**config.mk**
```make
export PLATFORM = asap7
export DESIGN_NAME = fetch_unit
export DESIGN_NICKNAME = d
export VERILOG_FILES = /design/src/rtl/fetch_unit_pkg.sv /design/src/rtl/fetch_unit_pc_next.sv /design/src/rtl/fetch_unit.sv
export SDC_FILE = /design/constraint.sdc
export NUM_CORES = 1
export LEC_CHECK = 0
export BUFFER_PORTS_ARGS = -buffer_cell BUFx2_ASAP7_75t_R
export CORE_MARGIN = 0.75
export CORE_UTILIZATION = 51
export CORNER = BC
export CTS_CLUSTER_DIAMETER = 8
export DETAILED_ROUTE_END_ITERATION = 12
export PLACE_DENSITY = 0.77
export SLEW_MARGIN = 10
export SYNTH_ARGS = -nofsm -noshare
export SYNTH_HDL_FRONTEND = slang
export SYNTH_SLANG_ARGS = --single-unit
```
**constraint.sdc**
```tcl
# times in ps, capacitances in fF
create_clock -name CLK -period 330 [get_ports CLK]
set_clock_uncertainty 15 [all_clocks]
set_input_delay 33 -clock CLK [delete_from_list [all_inputs] [get_ports CLK]]
set_output_delay 33 -clock CLK [all_outputs]
set_load 2 [all_outputs]
```
**src/rtl/fetch_unit_pkg.sv**
```systemverilog
`default_nettype none
// ============================================================================
// Module  : fetch_unit_pkg
// Brief   : FSM state encodings, opcode constants and IR field positions
//           shared across the fetch unit.
// Revision: 1.0  initial release
// ============================================================================
package fetch_unit_pkg;

    typedef enum logic [1:0] {
        ST_IDLE = 2'd0,
        ST_REQ  = 2'd1,
        ST_DROP = 2'd2
    } fetch_state_t;

    localparam logic [3:0] c_OP_NOOP = 4'h0;
    localparam logic [3:0] c_OP_LOD  = 4'h1;
    localparam logic [3:0] c_OP_STR  = 4'h2;
    localparam logic [3:0] c_OP_BRA  = 4'h4;
    localparam logic [3:0] c_OP_BRR  = 4'h5;
    localparam logic [3:0] c_OP_BNE  = 4'h6;
    localparam logic [3:0] c_OP_ALU  = 4'h8;
    localparam logic [3:0] c_OP_HLT  = 4'hF;

    localparam int c_OPC_MSB = 31;
    localparam int c_OPC_LSB = 28;
    localparam int c_MM_MSB  = 27;
    localparam int c_MM_LSB  = 24;
    localparam int c_IMM_MSB = 15;
    localparam int c_IMM_LSB = 0;

    function automatic logic is_halt(input logic [31:0] instr);
        return instr[c_OPC_MSB:c_OPC_LSB] == c_OP_HLT;
    endfunction

endpackage
`default_nettype wire

```
**src/rtl/fetch_unit_pc_next.sv**
```systemverilog
`default_nettype none
// ============================================================================
// Module  : pc_next
// Brief   : Combinational next-PC selection: hold, increment, relative or
//           absolute branch, all modulo 2^ADDR_W.
// Revision: 1.0  initial release
// ============================================================================
module pc_next #(
    parameter int ADDR_W = 16
) (
    input  logic [ADDR_W-1:0] i_pc,
    input  logic [15:0]       i_imm,
    input  logic [ADDR_W-1:0] i_abs_target,
    input  logic              i_first,
    input  logic              i_pc_sel,
    input  logic              i_br_sel,
    output logic [ADDR_W-1:0] o_next_pc
);

    logic [ADDR_W-1:0] w_offset;

    // Offset is sign-extended or truncated to the PC width so the add wraps naturally
    generate
        if (ADDR_W > 16) begin : g_ext
            assign w_offset = {{(ADDR_W-16){i_imm[15]}}, i_imm};
        end else if (ADDR_W == 16) begin : g_same
            assign w_offset = i_imm;
        end else begin : g_trunc
            assign w_offset = i_imm[ADDR_W-1:0];
        end
    endgenerate

    always_comb begin
        o_next_pc = i_pc;
        if (i_first) begin
            o_next_pc = i_pc;
        end else if (!i_pc_sel) begin
            o_next_pc = i_pc + ADDR_W'(1);
        end else if (!i_br_sel) begin
            o_next_pc = i_pc + w_offset;
        end else begin
            o_next_pc = i_abs_target;
        end
    end

endmodule
`default_nettype wire

```
**src/rtl/fetch_unit.sv**
```systemverilog
`default_nettype none
// ============================================================================
// Module  : fetch_unit
// Brief   : Instruction fetch unit: PC register, IMEM request handshake,
//           instruction register, one-deep pending fetch and halt latch.
// Revision: 1.0  initial release
// ============================================================================
module fetch_unit
    import fetch_unit_pkg::*;
#(
    parameter int                ADDR_W   = 16,
    parameter logic [ADDR_W-1:0] RESET_PC = '0
) (
    input  logic              CLK,
    input  logic              RST_F,
    input  logic              PC_WRITE,
    input  logic              PC_SEL,
    input  logic              BR_SEL,
    input  logic              PC_RST,
    output logic              IMEM_REQ,
    output logic [ADDR_W-1:0] IMEM_ADDR,
    input  logic              IMEM_ACK,
    input  logic [31:0]       IMEM_RDATA,
    output logic [31:0]       IR,
    output logic [3:0]        OPCODE,
    output logic [3:0]        MM,
    output logic [ADDR_W-1:0] PC,
    output logic              IR_VALID,
    output logic              FETCH_BUSY,
    output logic              HALTED
);

    fetch_state_t      r_state;
    fetch_state_t      w_state_nxt;
    logic [ADDR_W-1:0] r_pc;
    logic [ADDR_W-1:0] r_imem_addr;
    logic [31:0]       r_ir;
    logic              r_ir_valid;
    logic              r_halted;
    logic              r_pending;
    logic              r_first;
    logic              r_pc_write_d;
    logic              w_pw_rise;
    logic              w_launch;
    logic              w_busy;
    logic              w_ack_take;
    logic [ADDR_W-1:0] w_pc_nxt;

    assign w_pw_rise  = PC_WRITE & ~r_pc_write_d;
    assign w_ack_take = (r_state == ST_REQ) && IMEM_ACK && !PC_RST;

    pc_next #(
        .ADDR_W (ADDR_W)
    ) u_pc_next (
        .i_pc         (r_pc),
        .i_imm        (r_ir[c_IMM_MSB:c_IMM_LSB]),
        .i_abs_target (r_ir[ADDR_W-1:0]),
        .i_first      (r_first),
        .i_pc_sel     (PC_SEL),
        .i_br_sel     (BR_SEL),
        .o_next_pc    (w_pc_nxt)
    );

    always_ff @(posedge CLK or negedge RST_F) begin
        if (!RST_F) begin
            r_state <= ST_IDLE;
        end else begin
            r_state <= w_state_nxt;
        end
    end

    always_comb begin
        w_state_nxt = r_state;
        w_busy      = 1'b0;
        w_launch    = 1'b0;
        case (r_state)
            ST_IDLE: begin
                w_launch = !PC_RST && !r_halted && (w_pw_rise || r_pending);
                if (w_launch) begin
                    w_state_nxt = ST_REQ;
                end
            end
            ST_REQ: begin
                w_busy = 1'b1;
                // An ACK coinciding with PC_RST completes the bus cycle; its data is dropped
                if (IMEM_ACK) begin
                    w_state_nxt = ST_IDLE;
                end else if (PC_RST) begin
                    w_state_nxt = ST_DROP;
                end
            end
            ST_DROP: begin
                w_busy = 1'b1;
                if (IMEM_ACK) begin
                    w_state_nxt = ST_IDLE;
                end
            end
            default: begin
                w_state_nxt = ST_IDLE;
            end
        endcase
    end

    always_ff @(posedge CLK or negedge RST_F) begin
        if (!RST_F) begin
            r_pc         <= RESET_PC;
            r_imem_addr  <= RESET_PC;
            r_ir         <= '0;
            r_ir_valid   <= 1'b0;
            r_halted     <= 1'b0;
            r_pending    <= 1'b0;
            r_first      <= 1'b1;
            r_pc_write_d <= 1'b0;
        end else begin
            r_pc_write_d <= PC_WRITE;
            if (PC_RST) begin
                r_pc       <= RESET_PC;
                r_ir_valid <= 1'b0;
                r_pending  <= 1'b0;
                r_first    <= 1'b1;
                r_halted   <= 1'b0;
            end else begin
                if (w_launch) begin
                    r_pc        <= w_pc_nxt;
                    r_imem_addr <= w_pc_nxt;
                    r_ir_valid  <= 1'b0;
                    r_first     <= 1'b0;
                    r_pending   <= 1'b0;
                end else if (r_halted) begin
                    r_pending <= 1'b0;
                end else if (w_busy && w_pw_rise) begin
                    r_pending <= 1'b1;
                end
                if (w_ack_take) begin
                    r_ir       <= IMEM_RDATA;
                    r_ir_valid <= 1'b1;
                    r_halted   <= is_halt(IMEM_RDATA);
                end
            end
        end
    end

    // Address register only moves on launch so it stays stable through DROP
    assign IMEM_REQ   = w_busy;
    assign FETCH_BUSY = w_busy;
    assign IMEM_ADDR  = r_imem_addr;
    assign IR         = r_ir;
    assign OPCODE     = r_ir[c_OPC_MSB:c_OPC_LSB];
    assign MM         = r_ir[c_MM_MSB:c_MM_LSB];
    assign PC         = r_pc;
    assign IR_VALID   = r_ir_valid;
    assign HALTED     = r_halted;

endmodule
`default_nettype wire
```
==> results.md, run 1 <==
* Area grow syn2layout at 23.89%
* CP required at 349 ps
* Yosys top cell by area: DFFASRHQNx1
* Slew Limit Fails at 0
* Global placement routability congestion at around 0.62
* CTS tree: built
* Seq cells post-synth at around 70
* WL/cell at between 1.5 and 2 um
* Buf/Inv on CP at 0
* Final TNS setup at 0 ps
* Non-filler cells, final at roughly 850
* Setup repair bufs after CTS at 0
* Startpoint Class: flop
* Worst path most repeated cell: OR3x1
* Leakage at 50.12 nW
* CP cell instances: OR5x1 -> OR4x1 -> OR4x1 -> OR3x1 -> OR3x1 -> OA21x2 -> OA211x2 -> OR3x1 -> AOI21x1
* Worst path top cell family by delay: simple AND/OR/NAND/NOR gates
* Failing checks: negative hold slack
* Total of max-cap violations at 0
* Critical Path AT at 341 ps
* First-pass GRT wire length at roughly 2400 um
* Post-Synthesis Cells at roughly 550
* Crit path kind: reg2reg
* Antenna Cells at 0
* Largest net degree at the start of global routing at 38
* RSZ-0062 raised after global routing: no
* Compound-Gate Fraction of Synth Area at 0.2308
* Yosys Warn Count at 1
* Final critical-path share of the clock period at 0.9779
* Max frequency at between 3 and 4 GHz
* Die area at between 150 and 200 um2
* Asr flop ratio synth at 1.000
* Post-synthesis adder-cell area fraction at 0.02113
* Critical-path top delay cell: DFFASRHQNx1
* CP Max Fanout at 6
* Skew-Pair Late Insertion Delay at 48 ps
* Post_cts resized at 0
* Vias/cell at between 6 and 7
* DR vias at approximately 5.7k
* IO buf count at approximately 110
* DP HPWL at around 1100 um
* H-tree depth at 3
* Clk root buf: BUFx4
* Seq/Total Area, Yosys at 0.3750
* Largest family of logic cells by synthesized area: compound AO/OA/AOI/OAI gates
* Min-Delay Path Class: in2async
* Normalized max-slew margin at 0.6035
* NumNets Final at between 800 and 900
* Multi-input logic area at around 38 um2
* DR iter-0 viols at 120
* Post-synth top area share at 0.3750
* I/O Pins at ~120
* Crit path capture type: flop
* Clock buffer depth at 2
* Ranking of synthesized cells by area: DFFASRHQNx1 37%, XNOR2x2 6.5%, AO21x1 6.2%
* Clock sink count at 71
* Mapped cell area at between 70 and 80 um2
* Slew @ Worst Pin at around 130 ps
* Setup Viol. Count Final at 0
* Vias in the first global route at 5280
* TritonCTS Buffers at 9
* Simple-gate area share of the yosys netlist at 0.1883
* Hold slack at -2.091 ps
* Layout fillers at 730
* Clk pin slew, worst setup/hold paths at about 18 ps
* Tmin final at 322.7 ps
* Mean post-synth cell area at 0.1310 um2
* Xor/xnor share of the synthesized area at 0.08938
* Commonest cells after routing, fill and taps aside: 156 x BUFx2, 75 x INVx1, 71 x DFFASRHQNx1, 71 x TIEHIx1, 51 x AO21x1
* Initial Utilization at 0.5228
* Area occupied by registers at 26.91 um2
* Die width at 13.36 um
* Fin. Hold Viols at 3
* All-Layer GR Usage at 0.1063
* Cell area power density at 12170 mW/mm2
* Total Routed Length at between 1500 and 2000 um
* Detailed-route DRC error count at 0
* Grt total ovfl at 0
* CP peak stage delay at between 50 and 60 ps
* Commonest non-fill, non-tap cell in the layout: BUFx2
* Post-synthesis cell type count at 33
* Rows at 43
* Core area at 137.3 um2
* Status: finished with violations
* Antenna Nets Post-Route at 0
* Cells after DPL at between 700 and 800
* Share of post-route cells with drive strength above 1 at 0.4765
* Max VDD drop at 4.428 mV
* DR pass1 iterations at 4
* Top_reg_cell synth: DFFASRHQNx1
* Die Y at 13.36 um
[Yosys cell counts, types with 3 or more instances]
| cell | count |
|---|---|
| OA21x2 | 35 |
| OR2x2 | 20 |
| OR4x1 | 7 |
| AOI21x1 | 14 |
| INVx1 | 75 |
| MAJx2 | 10 |
| DFFASRHQNx1 | 71 |
| OA211x2 | 10 |
| AO21x1 | 51 |
| XOR2x2 | 11 |
| BUFx2 | 46 |
| NAND2x1 | 18 |
| AO221x1 | 7 |
| XNOR2x2 | 29 |
| OAI21x1 | 21 |
| OR3x1 | 22 |
| AND4x1 | 6 |
| OAI22x1 | 3 |
| AOI211x1 | 4 |
| AND3x1 | 14 |
| AND2x2 | 49 |
| NOR2x1 | 10 |
[layout make-up]
class | instances | area share
clock buffers | 10 | 0.01115
tie cells | 71 | 0.03492
multi-input cells | 353 | 0.4274
flip-flops and latches | 71 | 0.3027
inverters | 75 | 0.03689
well taps | 86 | 0.02820
repair buffers | 181 | 0.1540
clock inverters | 5 | 0.004755
[registers in the layout, summed over array words and instances (netlist names)]
signal / flops
HALTED: 1
IMEM_ADDR: 16
IR: 32
IR_VALID: 1
PC: 16
r_first: 1
r_pc_write_d: 1
r_pending: 1
r_state: 2
[through the flow]
step	setup slack, ps	hold WS, ps	utilization	power [mW]	instance area (um2)
4_1_cts	9.448	0.07789	0.6477	1.084	88.92
3_3_place_gp	16.07	20.18	0.6156	0.8722	84.52
3_5_place_dp	12.85	20.46	0.6156	0.8770	84.52
2_1_floorplan	0.3069	-7.792	-	0.7562	74.84
6_report	7.303	-2.091	0.6477	1.082	88.92
5_1_grt	1.924	0.02329	0.6477	1.121	88.92
[what timing repair did]
item | 4_1_cts | 5_1_grt
endpoints found under the hold margin | 77 | 0
hold buffers | 41 | 0
endpoints found under the setup margin | 0 | 0
[layer usage]
layer / track usage / wire length [um] / part of all wire / vias up
M4: 0.03690 / 175 / 0.12 / 72
M2: 0.2467 / 568 / 0.38 / 3053
M3: 0.2049 / 711 / 0.47 / 389
M5: 0.03491 / 48 / 0.032 / 2
M7: 0 / 0 / 0 / -
M1: - / - / - / 2152
M6: 0 / 0 / 0 / 0
[cell families (layout without fill, tap and decap cells)]
kind of cell | after synthesis | after routing
AOI/OAI and AO/OA | 152 | 152
xor gates and xnor gates | 40 | 40
adders and majority gates | 11 | 11
buffers and inverters | 123 | 271
DFF | 71 | 71
other | 1 | 71
and+or+nand+nor | 150 | 150
[final timing paths]
| check | to | slack [ps] | depth (start not counted) | start |
|---|---|---|---|---|
| setup / recovery | PC[15] | 7 | 9 | PC[1] |
| hold / removal | IR[31] | -2 | 2 | RST_F |
| setup reg to reg | PC[15] | 7 | 9 | PC[1] |
| hold reg to reg | IMEM_ADDR[0] | 23 | 1 | IMEM_ADDR[0] |
| max in group asynchronous | IMEM_ADDR[15] | 232 | 3 | RST_F |
| min in group CLK | IR[20] | 4 | 4 | IMEM_RDATA[20] |
[report_power, final]
| group | switching (mW) | internal (mW) | total (mW) |
|---|---|---|---|
| clock network | 0.121 | 0.0784 | 0.199 |
| registers | 0.0670 | 0.339 | 0.406 |
| logic | 0.230 | 0.246 | 0.476 |
Note: power is estimated with default switching activity, not from simulation.
==> inputs of run 2 (changes only) <==
--- a/config.mk
+++ b/config.mk
@@ -6,7 +6,7 @@
 export NUM_CORES = 1
 export LEC_CHECK = 0
 export BUFFER_PORTS_ARGS = -buffer_cell BUFx2_ASAP7_75t_R
-export CORE_MARGIN = 0.75
+export CORE_MARGIN = 0.5
 export CORE_UTILIZATION = 51
 export CORNER = BC
 export CTS_CLUSTER_DIAMETER = 8
==> run 2 against run 1 <==
  * The flow still finishes with violations (negative hold slack)
  * Core utilization rose by 0.61 points
  * Clock power rose by 16%
  * Clock-buffer cell count rose by 2
  * Routed wire length fell by 1.2%
  * Critical path depth rose by 1
  * Total power rose by 2.9%
  * Sequential power barely moved
  * Sequential share of layout area fell by 0.14 points
  * Worst hold slack improved by 0.83 ps
  * Cell count rose by 0.35%
  * Maximum frequency fell by 0.61%
  * Critical path type unchanged
==> results.md, run 2 (synthesis results as in run 1) <==
* Total of max-cap violations at 0
* Final critical-path share of the clock period at 0.9838
* IO buf count at ~110
* Normalized max-slew margin at 0.5359
* WL/cell at 1.737 um
* Die width at between 10 and 15 um
* Layout fillers at just over 700
* Worst path top cell family by delay: simple AND/OR/NAND/NOR gates
* Die area at ~170 um2
* Area occupied by registers at ~27 um2
* I/O Pins at roughly 120
* DP HPWL at between 1000 and 1500 um
* Worst path most repeated cell: OR3x1
* Clock Power Share at 0.207
* Commonest cells after routing, fill and taps aside: 157 x BUFx2, 75 x INVx1, 71 x DFFASRHQNx1, 71 x TIEHIx1, 51 x AO21x1
* Reg power frac at 0.364
* Setup Viol. Count Final at 0
* Clock buffer depth at 2
* Post-route setup slack at about 5.3 ps
* Global placement routability congestion at between 0.5 and 0.6
* Min-Delay Path Class: in2async
* Non-filler cells, final at 855
* Startpoint Class: flop
* Hold slack at -1.262 ps
* Antenna Cells at 0
* Buf/Inv on CP at 1
* M2 WL at 556 um
* Place WS at between 7 and 8 ps
* Critical Path AT at roughly 340 ps
* NumNets Final at between 800 and 900
* CP Max Fanout at 5
* Fin area at between 80 and 90 um2
* Core area at 136.7 um2
* Antenna Nets Post-Route at 0
* Crit path capture type: flop
* Initial Utilization at 0.5252
* Commonest non-fill, non-tap cell in the layout: BUFx2
* TritonCTS Buffers at 9
* Critical-path top delay cell: DFFASRHQNx1
* DR vias at approximately 5.6k
* Status: finished with violations
* Tmin final at roughly 320 ps
* H-tree depth at 3
* Placed instance area at 84.29 um2
* Largest net degree at the start of global routing at a little over 40
* Tot Pwr at between 1 and 1.5 mW
* Clk root buf: BUFx4
* Multi-input logic area at ~38 um2
* All-Layer GR Usage at 0.1147
* Leakage at slightly above 50 nW
* Comb pwr share at 0.429
* Grt total ovfl at 0
* Max frequency at 3.080 GHz
* Max reg flops at 32
* Slew @ Worst Pin at approximately 150 ps
* Cell area power density at between 10000 and 15000 mW/mm2
* Max VDD drop at 5.367 mV
* M3 wire length at roughly 720 um
* Share of post-route cells with drive strength above 1 at 0.4785
* Internal Power at about 0.69 mW
* Crit path kind: reg2reg
* Switching Share at 0.3759
* CP peak stage delay at about 56 ps
* CP required at ~350 ps
* Failing checks: negative hold slack
* Skew-Pair Late Insertion Delay at 48 ps
* Slew Limit Fails at 0
* Vias in the first global route at 5274
* Cells after DPL at 794
* CP cell instances: BUFx3 -> OA222x2 -> OR3x1 -> OA222x2 -> OR3x1 -> AND4x1 -> OR5x1 -> OA211x2 -> OR3x1 -> AOI21x1
* Clk pin slew, worst setup/hold paths at about 18 ps
* WL M4 at approximately 160 um
* Highest routed layer: M5
* Vias/cell at 6.544
* Fin util at 0.6537
* Sw Pwr at around 0.42 mW
* Clock sink count at just over 70
* Rows at 43
* Post_cts resized at 0
* First-pass GRT wire length at between 2000 and 2500 um
* Die Y at between 10 and 15 um
* DR pass1 iterations at 4
* Final TNS setup at 0 ps
* Fin. Hold Viols at 2
* DR iter-0 viols at 149
* Detailed-route DRC error count at 0
* Total Routed Length at 1485 um
* CTS tree: built
* Area grow syn2layout at 24.48%
run 2: changes by cell type in the layout (fill, tap and decap cells not counted), sizes merged:
cell	change
BUF	+4
INV	-1
run 2: layer usage:
| layer | track usage | vias to the layer above |
|---|---|---|
| M1 | - | 2157 |
| M2 | 0.2637 | 2999 |
| M3 | 0.2287 | 375 |
| M4 | 0.03556 | 64 |
| M5 | 0.03511 | 0 |
| M6 | 0 | 0 |
| M7 | 0 | - |
run 2: cell type report:
type	instances	share of cell area
flip-flops and latches	71	0.3012
clock buffers	12	0.01567
inverters	75	0.03672
repair buffers	183	0.1544
tie cells	71	0.03476
well taps	86	0.02807
multi-input cells	353	0.4254
clock inverters	4	0.003753
run 2: final timing paths:
kind / depth (start not counted) / slack, ps / start / to
min in group CLK: 4 / 4 / PC_WRITE / r_pc_write_d
max reg2reg: 10 / 5 / PC[0] / PC[15]
min: 2 / -1 / RST_F / r_pc_write_d
max in group asynchronous: 3 / 230 / RST_F / IMEM_ADDR[11]
max: 10 / 5 / PC[0] / PC[15]
min reg2reg: 1 / 24 / IMEM_ADDR[14] / IMEM_ADDR[14]
run 2: power groups by stage:
| stage | combinational, mW | sequential, mW | clock, mW |
|---|---|---|---|
| final | 0.478 | 0.405 | 0.231 |
| after floorplan | 0.366 | 0.390 | 0 |
| after CTS | 0.477 | 0.405 | 0.233 |
| after global placement | 0.460 | 0.410 | 0 |
| after detailed placement | 0.464 | 0.412 | 0 |
| after global routing | 0.499 | 0.410 | 0.243 |
run 2: repair_timing:
item / CTS / global route
hold buffers: 42 / 0
hold endpoints to repair: 64 / 0
endpoints found under the setup margin: 0 / 2
setup buffers: 0 / 3
